<file path="src/rtl/mem_access_ctrl.sv">
// mem_access_ctrl: Y86-64 memory-stage initiator that stalls the pipeline while a
// req/ack access to a multi-cycle data memory is in flight; reports SADR on bad address or timeout.
module mem_access_ctrl #(
  parameter int ADDR_LIMIT = 512,
  parameter int TIMEOUT    = 15
) (
  input  logic        clk,
  input  logic        rst_n,
  input  logic        M_valid,
  input  logic [3:0]  M_icode,
  input  logic [2:0]  M_stat,
  input  logic [63:0] M_valE,
  input  logic [63:0] M_valA,
  output logic        mem_req,
  output logic        mem_we,
  output logic [63:0] mem_addr,
  output logic [63:0] mem_wdata,
  input  logic        mem_ack,
  input  logic [63:0] mem_rdata,
  output logic [63:0] m_valM,
  output logic [2:0]  m_stat,
  output logic        m_stall,
  output logic        m_done
);
  typedef enum logic [1:0] {IDLE, WAIT, DONE} state_t;
  localparam logic [2:0] SAOK = 3'd1;
  localparam logic [2:0] SADR = 3'd3;
  localparam int TW = $clog2(TIMEOUT + 1);

  state_t        state_q, state_d;
  logic          mem_req_q, mem_req_d, mem_we_q, mem_we_d, err_q, err_d;
  logic [63:0]   mem_addr_q, mem_addr_d, mem_wdata_q, mem_wdata_d, m_valM_q, m_valM_d;
  logic [TW-1:0] timer_q, timer_d;
  logic          is_rd, is_wr, mem_ok, bad_addr, start, timeout;
  logic [63:0]   addr;

  assign is_rd    = M_icode inside {4'h5, 4'h9, 4'hB};
  assign is_wr    = M_icode inside {4'h4, 4'h8, 4'hA};
  assign addr     = (M_icode == 4'h9 || M_icode == 4'hB) ? M_valA : M_valE;
  assign mem_ok   = M_valid && (is_rd || is_wr) && M_stat == SAOK;
  assign bad_addr = addr >= 64'(ADDR_LIMIT);
  assign start    = mem_ok && !bad_addr && state_q == IDLE;
  assign timeout  = timer_q == TW'(TIMEOUT - 1);

  always_comb begin
    state_d     = state_q;
    mem_req_d   = mem_req_q;
    mem_we_d    = mem_we_q;
    mem_addr_d  = mem_addr_q;
    mem_wdata_d = mem_wdata_q;
    m_valM_d    = m_valM_q;
    err_d       = err_q;
    timer_d     = timer_q;
    case (state_q)
      IDLE: if (start) begin
        state_d     = WAIT;
        mem_req_d   = 1'b1;
        mem_we_d    = is_wr;
        mem_addr_d  = addr;
        mem_wdata_d = M_valA;
        timer_d     = '0;
      end
      WAIT: if (mem_ack || timeout) begin
        state_d   = DONE;
        mem_req_d = 1'b0;
        err_d     = !mem_ack;
        m_valM_d  = (mem_ack && !mem_we_q) ? mem_rdata : m_valM_q;
      end else begin
        timer_d = timer_q + 1'b1;
      end
      default: state_d = IDLE;
    endcase
  end

  always_ff @(posedge clk) begin
    if (!rst_n) begin
      state_q     <= IDLE;
      mem_req_q   <= 1'b0;
      mem_we_q    <= 1'b0;
      mem_addr_q  <= '0;
      mem_wdata_q <= '0;
      m_valM_q    <= '0;
      err_q       <= 1'b0;
      timer_q     <= '0;
    end else begin
      state_q     <= state_d;
      mem_req_q   <= mem_req_d;
      mem_we_q    <= mem_we_d;
      mem_addr_q  <= mem_addr_d;
      mem_wdata_q <= mem_wdata_d;
      m_valM_q    <= m_valM_d;
      err_q       <= err_d;
      timer_q     <= timer_d;
    end
  end

  assign mem_req   = mem_req_q;
  assign mem_we    = mem_we_q;
  assign mem_addr  = mem_addr_q;
  assign mem_wdata = mem_wdata_q;
  assign m_valM    = m_valM_q;
  assign m_stall   = rst_n && (start || state_q == WAIT);
  assign m_done    = rst_n && state_q == DONE;
  assign m_stat    = (rst_n && ((state_q == DONE && err_q) || (state_q == IDLE && mem_ok && bad_addr)))
                     ? SADR : M_stat;
endmodule

</file>
<file path="config.mk">
export PLATFORM = asap7
export DESIGN_NAME = mem_access_ctrl
export DESIGN_NICKNAME = d
export VERILOG_FILES = /design/src/rtl/mem_access_ctrl.sv
export SDC_FILE = /design/constraint.sdc
export NUM_CORES = 1
export LEC_CHECK = 0
export ABC_CLOCK_PERIOD_IN_PS = 335
export BUFFER_PORTS_ARGS = -buffer_cell BUFx3_ASAP7_75t_R
export CAP_MARGIN = 25
export CELL_PAD_IN_SITES_DETAIL_PLACEMENT = 0
export CELL_PAD_IN_SITES_GLOBAL_PLACEMENT = 2
export CORE_MARGIN = 1.2
export CORE_UTILIZATION = 28
export CORNER = BC
export CTS_CLUSTER_SIZE = 24
export DETAILED_ROUTE_END_ITERATION = 16
export GPL_ROUTABILITY_DRIVEN = 0
export PLACE_DENSITY = 0.83
export SYNTH_ARGS = -nofsm -noshare
export SYNTH_HDL_FRONTEND = slang
export SYNTH_SLANG_ARGS = --single-unit
export TNS_END_PERCENT = 5
</file>
<file path="constraint.sdc">
# times in ps, capacitances in fF
create_clock -name clk -period 335 [get_ports clk]
set_input_delay 67 -clock clk [delete_from_list [all_inputs] [get_ports clk]]
set_output_delay 67 -clock clk [all_outputs]
set_load 10 [all_outputs]
</file>
==> flow_metrics.env, run 1 <==
export IMPL_cts_tree="done"
export IMPL_ys_top_cells_by_area="DFFHQNx1 44%, OA211x2 11%, OR4x1 6.8%"
export IMPL_hold_class="primary input to flip-flop"
export IMPL_h_tree_depth=1
export IMPL_regToRegStartpoint="state_q[1]"
export IMPL_postRouteAntennaNets=0
export IMPL_peakVddDrop_mv=8.419
export IMPL_fin_crit_ps=341.0
export IMPL_setup_viol=2
export IMPL_r2r_slack_ps=62
export IMPL_dr_pass1_iters=4
export IMPL_synth_top_area_share=0.4395
export IMPL_final_setup_skew_ps=4.486
export IMPL_grt_pass1_wl_um=6063
export IMPL_timing_fmax_mhz=2932
export IMPL_hold_viol=0
export IMPL_cp_start_kind="primary input"
export IMPL_worst_slack_ps=-6.030
export IMPL_rsz0062_at_grt="true"
export IMPL_routedWlPerCell_um=2.632
export IMPL_yosysSeqAreaShare=0.4395
export IMPL_area_growth_pct=33.52
export IMPL_grt_overflow_total=0
export IMPL_layout_common_cells="438 x BUFx3, 205 x INVx1, 200 x DFFHQNx1"
export IMPL_critPathCaptureType="primary output"
export IMPL_fp_coreArea_um2=470.1
export IMPL_clock_path_buffers=3
export IMPL_rows=80
export IMPL_violations="negative setup slack"
export IMPL_r2r_cells=9
export IMPL_cts_sinks=201
export IMPL_grt_max_degree=111
export IMPL_nFillCells=2241
export IMPL_layout_commonest_cell="BUFx3"
export IMPL_final_layout_size_suffix_gt1_frac=0.5056
export IMPL_clk_pin_slew_ps=14
export IMPL_syn_cell_area_um2=133.4
export IMPL_finish_utilization=0.3788
export IMPL_status="finished, violations left"
export IMPL_place_hpwl_um=3251
export IMPL_whs_path_depth=2
export IMPL_dieArea_um2=586.8
export IMPL_total_power_uw=1790
export IMPL_die_y_um=24.22
export IMPL_path_class="primary input to primary output"
export IMPL_cap_violations=0
export IMPL_grtUsageTotal=0.08126
export IMPL_diodes=0
export IMPL_io_buffers=401
export IMPL_clock_latency_ps=60
export IMPL_io_pins=402
export IMPL_required_ps=268
export IMPL_r2r_end="mem_wdata[49]"
export IMPL_async_flop_share=0
export IMPL_power_density_nw_per_um2=10050
export IMPL_cp_arrival_ps=274
export IMPL_synthDistinctLibCells=34
export IMPL_yosys_warnings=1
export IMPL_synthCells=1022
export IMPL_finish_instance_area_um2=178.1
export IMPL_holdBufCountCts=0
export IMPL_die_w_um=24.22
export IMPL_min_to="m_valM[9]"
export IMPL_relSlewSlack=0.3802
export IMPL_viasPerCell=6.958
export IMPL_drtIter0Drc=242
export IMPL_vias=10980
export IMPL_fin_crit_sh=1.018
export IMPL_drc_errors=0
export IMPL_ys_ff_latch=201
export IMPL_hold_slack_ps=23.84
export IMPL_syn_area_per_cell_um2=0.1305
export IMPL_synth_area_leader_cell="DFFHQNx1"
export IMPL_leakagePower_uw=0.1262
export IMPL_post_dp_cell_area_um2=172.6
export IMPL_critPathMaxFanout=3
export IMPL_start_util=0.2837
export IMPL_synthFlopType="DFFHQNx1"
export IMPL_cts_made_buffers=13
export IMPL_drv_slew=0
export IMPL_routed_wl_um=4154
export IMPL_grt_pass1_vias=9999
export IMPL_tightest_slew_ps=198.3
export IMPL_min_from="mem_rdata[9]"
export IMPL_synth_nets=1225
export IMPL_root_buffer="BUFx8"
export IMPL_fin_nets=1615
==> state kept, by name, summed over array words and instances (netlist names) <==
register,flops
timer_q,4
mem_wdata,64
state_q,2
m_valM,64
mem_req,1
mem_we,1
err_q,1
mem_addr,64
==> cell usage after synthesis, drive strengths merged (2+ instances only) <==
master	count
AND5	12
AND4	7
AO31	19
OR3	6
OR2	17
OR5	21
BUF	90
AO222	3
AO21	6
AOI22	4
INV	208
NAND2	69
AND2	19
NOR2	12
DFFHQN	201
OR4	89
AO22	5
OA211	131
OAI21	2
AND3	64
OA21	8
AOI211	9
AO221	3
AOI21	13
==> timing repair <==
action / CTS / global route
cloned: 0 / 0
setup buffers: 1 / 0
gates resized for setup: 12 / 6
setup endpoints to repair: 4 / 4
pin swaps: 13 / 6
==> final cells by class <==
| cell class | count | area [um2] | share of cell area |
|---|---|---|---|
| Inverter | 208 | 9.244 | 0.05191 |
| Timing Repair Buffer | 465 | 42.46 | 0.2384 |
| Clock inverter | 4 | 0.3208 | 0.001801 |
| Multi-Input combinational cell | 523 | 58.20 | 0.3269 |
| Sequential cell | 201 | 58.63 | 0.3292 |
| Tap cell | 160 | 4.666 | 0.02620 |
| Clock buffer | 17 | 4.549 | 0.02555 |
==> power by group <==
| part | switching, uW | internal [uW] |
|---|---|---|
| clock | 337 | 386 |
| sequential | 0.000000000000477 | 904 |
| combinational | 69.8 | 92.2 |
| total | 407 | 1380 |
==> worst max-delay path by stage <==
stage	from	endpoint	slack, ps	cells after the start
detailed placement	M_valA[61]	m_stat[1]	-10	8
floorplan	M_icode[3]	m_stall	-0.2	9
global route	M_valA[46]	m_stat[1]	-7	8
CTS	M_valA[44]	m_stat[1]	-2	8
finish	M_valA[36]	m_stat[1]	-6	8
global placement	M_valA[61]	m_stat[1]	-9	8
==> cell families after synthesis <==
group                  after synthesis  share of synthesized area
flip-flops                         201                     0.4395
buffers and inverters              298                     0.1269
AND/OR/NAND/NOR                    316                     0.2285
AO/OA/AOI/OAI                      207                     0.2051
==> per-layer routing <==
metal  share of wire  routed length (um)  vias to the layer above  global-route usage
M3              0.42                1724                      768              0.1436
M4              0.15                 618                      216             0.05102
M5             0.059                 244                        0             0.02662
M1                 -                   -                     4309                   -
M7                 0                   0                        -                   0
M2              0.38                1566                     5687              0.1814
M6                 0                   0                        0                   0
==> metrics by stage <==
| step | setup slack [ps] | setup TNS (ps) | cells |
|---|---|---|---|
| final | -6.030 | -10.71 | 1578 |
| after global routing | -7.489 | -14.62 | 1578 |
| after CTS | -2.140 | -3.606 | 1578 |
| after floorplan | -0.2262 | -0.2262 | 1022 |
| after global placement | -9.194 | -19.14 | 1556 |
| after detailed placement | -10.21 | -21.18 | 1556 |
==> critical path: stages <==
cell,delay [ps]
BUFx3,11
OR4x1,29
OR4x1,31
AO22x2,22
OR5x1,26
OR4x1,37
AO221x1,29
BUFx6f,18
Power figures use the tool's default switching activity.
==> inputs of run 2 (changes only) <==
--- a/config.mk
+++ b/config.mk
@@ -6,5 +6,5 @@
 export NUM_CORES = 1
 export LEC_CHECK = 0
-export ABC_CLOCK_PERIOD_IN_PS = 335
+export ABC_CLOCK_PERIOD_IN_PS = 300
 export BUFFER_PORTS_ARGS = -buffer_cell BUFx3_ASAP7_75t_R
 export CAP_MARGIN = 25
==> constraint.sdc (replaced) <==
# times in ps, capacitances in fF
create_clock -name clk -period 300 [get_ports clk]
set_input_delay 60 -clock clk [delete_from_list [all_inputs] [get_ports clk]]
set_output_delay 60 -clock clk [all_outputs]
set_load 1 [all_outputs]
==> flow_metrics.env, run 2 (same netlist as run 1, synthesis figures left out) <==
export IMPL_tightest_slew_ps=139.7
export IMPL_setup_viol=4
export IMPL_path_common_cell="OR4x1"
export IMPL_power_density_nw_per_um2=11680
export IMPL_total_power_uw=2114
export IMPL_clock_latency_ps=63
export IMPL_regToRegStartpoint="state_q[0]"
export IMPL_critPathMaxFanout=3
export IMPL_use_m2=0.1853
export IMPL_fin_nets=1638
export IMPL_io_pins=402
export IMPL_place_ws_ps=-21.47
export IMPL_dieArea_um2=586.8
export IMPL_fin_crit_sh=1.055
export IMPL_busiest_layer="M2"
export IMPL_timing_critical_path_buf_inv=2
export IMPL_final_layout_size_suffix_gt1_frac=0.5156
export IMPL_fin_crit_ps=316.4
export IMPL_hold_class="primary input to flip-flop"
export IMPL_relSlewSlack=0.5635
export IMPL_cpMaxStageDelayCell="OR4x1"
export IMPL_gr_usage_m4=0.05449
export IMPL_dr_pass1_iters=4
export IMPL_cap_violations=0
export IMPL_r2r_end="mem_addr[19]"
export IMPL_cts_tree="done"
export IMPL_r2r_slack_ps=53
export IMPL_timing_fmax_mhz=3160
export IMPL_worstPathCellList="BUFx3 -> OR4x1 -> OR4x1 -> AND2x2 -> OR5x1 -> OR4x1 -> AO221x1 -> BUFx3"
export IMPL_area_growth_pct=35.73
export IMPL_drv_slew=0
export IMPL_vias=11070
export IMPL_hold_slack_ps=13.22
export IMPL_critPathCaptureType="primary output"
export IMPL_die_w_um=24.22
export IMPL_cp_arrival_ps=256
export IMPL_routedWlPerCell_um=2.652
export IMPL_root_buffer="BUFx8"
export IMPL_status="finished, violations left"
export IMPL_grt_pass1_vias=10390
export IMPL_start_util=0.2837
export IMPL_grtUsageTotal=0.08357
export IMPL_cp_start_kind="primary input"
export IMPL_critPathLaunch="M_valA[46]"
export IMPL_cts_sinks=201
export IMPL_violations="negative setup slack"
export IMPL_peakVddDrop_mv=8.421
export IMPL_postRouteAntennaNets=0
export IMPL_endpoint="m_stat[1]"
export IMPL_clock_path_buffers=3
export IMPL_cts_made_buffers=14
export IMPL_finish_utilization=0.3851
export IMPL_path_class="primary input to primary output"
export IMPL_fp_coreArea_um2=470.1
export IMPL_die_y_um=24.22
export IMPL_cpPeakStageDelay_ps=34
export IMPL_place_hpwl_um=3373
export IMPL_setup_tns_ps=-48.80
export IMPL_layout_commonest_cell="BUFx3"
export IMPL_clk_pin_slew_ps=14
export IMPL_path_depth=8
export IMPL_required_ps=240
export IMPL_rows=80
export IMPL_use_m3=0.1461
export IMPL_r2r_cells=7
export IMPL_layout_common_cells="459 x BUFx3, 205 x INVx1, 201 x DFFHQNx1"
export IMPL_viasPerCell=6.905
export IMPL_routed_wl_um=4251
export IMPL_grt_overflow_total=0
export IMPL_diodes=0
export IMPL_grt_pass1_wl_um=6194
export IMPL_drc_errors=0
export IMPL_worst_slack_ps=-16.43
export IMPL_h_tree_depth=1
export IMPL_leakagePower_uw=0.1286
export IMPL_rsz0062_at_grt="true"
export IMPL_io_buffers=401
export IMPL_drtIter0Drc=254
export IMPL_final_setup_skew_ps=5.078
export IMPL_critPathTopFamily="simple AND/OR/NAND/NOR gates"
export IMPL_grt_max_degree=68
export IMPL_hold_viol=0
run 2: stage by stage:
stage / cell area (um2) / instances
after detailed placement: 174.6 / 1578
final: 181.0 / 1603
after CTS: 181.0 / 1603
after floorplan: 134.0 / 1022
after global placement: 174.6 / 1578
after global routing: 181.0 / 1603
run 2: worst min path at each step:
stage / start / end / slack, ps / cells after the start
after floorplan: mem_addr[0] / mem_addr[0] / 39 / 1
after global placement: mem_addr[8] / mem_addr[8] / 41 / 1
after detailed placement: mem_addr[2] / mem_addr[2] / 40 / 1
after CTS: mem_rdata[15] / m_valM[15] / 11 / 2
after global routing: mem_rdata[16] / m_valM[16] / 10 / 2
final: mem_rdata[15] / m_valM[15] / 13 / 2
run 2: routing by layer:
| layer | wire length [um] | part of all wire | vias to the layer above |
|---|---|---|---|
| M1 | - | - | 4357 |
| M2 | 1634 | 0.38 | 5712 |
| M3 | 1730 | 0.41 | 789 |
| M4 | 611 | 0.14 | 210 |
| M5 | 274 | 0.064 | 0 |
| M6 | 0 | 0 | 0 |
| M7 | 0 | 0 | - |
run 2: power by group:
group             switching (uW)  internal, uW
registers      0.000000000000539          1010
clock network                391           528
logic                       77.3           108
run 2: repair_timing:
action	4_1_cts	5_1_grt
hold endpoints to repair	0	0
cloned	0	0
endpoints found under the setup margin	4	4
hold buffers	0	0
pin swaps	14	4
gates resized for setup	10	3
setup buffers	1	0
run 2: worst reg2reg max path, stage by stage, from the launching register on:
cell and delay [ps]:
DFFHQNx1 44, NAND2x1 10, OR5x1 32, AO21x2 26, OR4x2 42, OR3x2 37
BUFx6f 26, AND3x1 24
run 2: cell type report:
class | instances | area [um2]
Inverter | 208 | 9.258
Timing Repair Buffer | 487 | 44.15
Fill cell | 2314 | 289.0
Multi-Input combinational cell | 523 | 58.25
Clock buffer | 22 | 5.657
Tap cell | 160 | 4.666
Sequential cell | 201 | 58.61
Clock inverter | 2 | 0.4228
==> inputs of run 3 (changes only) <==
GPL_ROUTABILITY_DRIVEN = unset   (was 0)
RECOVER_POWER = 100   (was unset)
==> flow_metrics.env, run 3 (same netlist as run 1, synthesis figures left out) <==
export IMPL_seq_area_um2=58.61
export IMPL_wl_m4_um=619
export IMPL_die_y_um=24.22
export IMPL_grt_overflow_total=0
export IMPL_worst_slack_ps=-16.46
export IMPL_status="finished, violations left"
export IMPL_setup_viol=4
export IMPL_nFillCells=2390
export IMPL_cap_violations=0
export IMPL_leakagePower_uw=0.1212
export IMPL_swShare=0.2211
export IMPL_r2r_end="m_valM[18]"
export IMPL_holdBufCountCts=0
export IMPL_layout_common_cells="259 x BUFx3, 205 x INVx1, 203 x BUFx2"
export IMPL_viasPerCell=6.951
export IMPL_grt_pass1_wl_um=6194
export IMPL_routed_wl_um=4271
export IMPL_gp_routability_congestion=0.5725
export IMPL_min_from="mem_rdata[15]"
export IMPL_start_util=0.2837
export IMPL_clock_latency_ps=63
export IMPL_critPathCaptureType="primary output"
export IMPL_layout_commonest_cell="BUFx3"
export IMPL_regToRegStartpoint="state_q[0]"
export IMPL_timing_fmax_mhz=3160
export IMPL_r2r_slack_ps=34
export IMPL_cts_made_buffers=14
export IMPL_area_growth_pct=33.44
export IMPL_tightest_slew_ps=136.4
export IMPL_peakVddDrop_mv=8.594
export IMPL_relSlewSlack=0.5737
export IMPL_vias=11140
export IMPL_required_ps=240
export IMPL_place_ws_ps=-21.47
export IMPL_place_hpwl_um=3373
export IMPL_drt_m2_wl_um=1636
export IMPL_cp_arrival_ps=256
export IMPL_grtUsageTotal=0.08357
export IMPL_p_clk_frac=0.434
export IMPL_io_buffers=401
export IMPL_path_class="primary input to primary output"
export IMPL_rsz0062_at_grt="true"
export IMPL_pwr_share_comb=0.087
export IMPL_power_density_nw_per_um2=11870
export IMPL_final_cells=1603
export IMPL_wl_m3_um=1750
export IMPL_r2r_cells=6
export IMPL_place_inst=1578
export IMPL_diodes=0
export IMPL_switching_power_uw=467.1
export IMPL_fp_coreArea_um2=470.1
export IMPL_cp_start_kind="primary input"
export IMPL_seq_power_share=0.478
export IMPL_setup_tns_ps=-46.48
export IMPL_cts_sinks=201
export IMPL_grt_pass1_vias=10390
export IMPL_clock_path_buffers=3
export IMPL_io_pins=402
export IMPL_rows=80
export IMPL_fin_crit_ps=316.5
export IMPL_die_w_um=24.22
export IMPL_drv_slew=0
export IMPL_min_to="m_valM[15]"
export IMPL_fin_crit_sh=1.055
export IMPL_critPathMaxFanout=3
export IMPL_postRouteAntennaNets=0
export IMPL_p_int_uw=1645
export IMPL_hold_viol=0
export IMPL_whs_path_depth=2
export IMPL_clk_pin_slew_ps=14
export IMPL_drtIter0Drc=274
export IMPL_grt_max_degree=68
export IMPL_dieArea_um2=586.8
export IMPL_root_buffer="BUFx8"
export IMPL_drc_errors=0
export IMPL_multi_input_area_um2=58.19
export IMPL_finish_utilization=0.3786
export IMPL_routedWlPerCell_um=2.664
export IMPL_cts_tree="done"
export IMPL_final_setup_skew_ps=5.064
export IMPL_violations="negative setup slack"
export IMPL_fin_nets=1638
export IMPL_final_layout_size_suffix_gt1_frac=0.5142
export IMPL_dr_pass1_iters=4
export IMPL_hold_class="primary input to flip-flop"
export IMPL_h_tree_depth=1
## run 3: final cells by class
type	count	share of cell area
sequential	201	0.3293
multi-input combinational	523	0.3270
timing repair buffer	487	0.2313
inverter	208	0.05202
clock buffer	22	0.03179
tap	160	0.02622
clock inverter	2	0.002376
## run 3: power groups by stage
stage               sequential, uW  combinational, uW  clock (uW)
global placement              1040                183           0
global route                  1010                192         962
floorplan                     1040               72.1           0
CTS                           1010                185         931
detailed placement            1040                184           0
finish                        1010                185         917
## run 3: how the worst max path moves through the flow
stage / end / from / cells after the start
2_1_floorplan: m_stall / M_icode[3] / 9
5_1_grt: m_stat[1] / M_icode[3] / 8
6_report: m_stat[1] / M_valA[46] / 8
4_1_cts: m_stat[1] / M_valA[44] / 8
3_3_place_gp: m_stat[1] / M_valA[61] / 8
3_5_place_dp: m_stat[1] / M_valA[61] / 8
## run 3: routing by layer
| layer | share of wire | track usage |
|---|---|---|
| M2 | 0.38 | 0.1853 |
| M3 | 0.41 | 0.1461 |
| M4 | 0.14 | 0.05449 |
| M5 | 0.062 | 0.02899 |
| M6 | 0 | 0 |
| M7 | 0 | 0 |
## run 3: metrics by stage
step | total power [uW] | area (um2) | hold WS [ps]
after floorplan | 1115 | 134.0 | 39.14
after global placement | 1226 | 174.6 | 40.56
after detailed placement | 1227 | 174.6 | 40.47
after CTS | 2127 | 181.0 | 10.71
after global routing | 2162 | 178.0 | 10.46
final | 2113 | 178.0 | 13.27
## run 3: worst max-delay path, stage by stage
cell	delay, ps
BUFx3	11
OR4x1	34
OR4x1	32
AND2x2	16
OR5x1	28
OR4x1	34
AO221x1	26
BUFx3	13
## run 3: timing repair
action                     4_1_cts  5_1_grt
gates resized for setup         10        3
pin swaps                       14        4
gates cloned                     0        0
setup buffers                    1        0
setup endpoints to repair        4        4
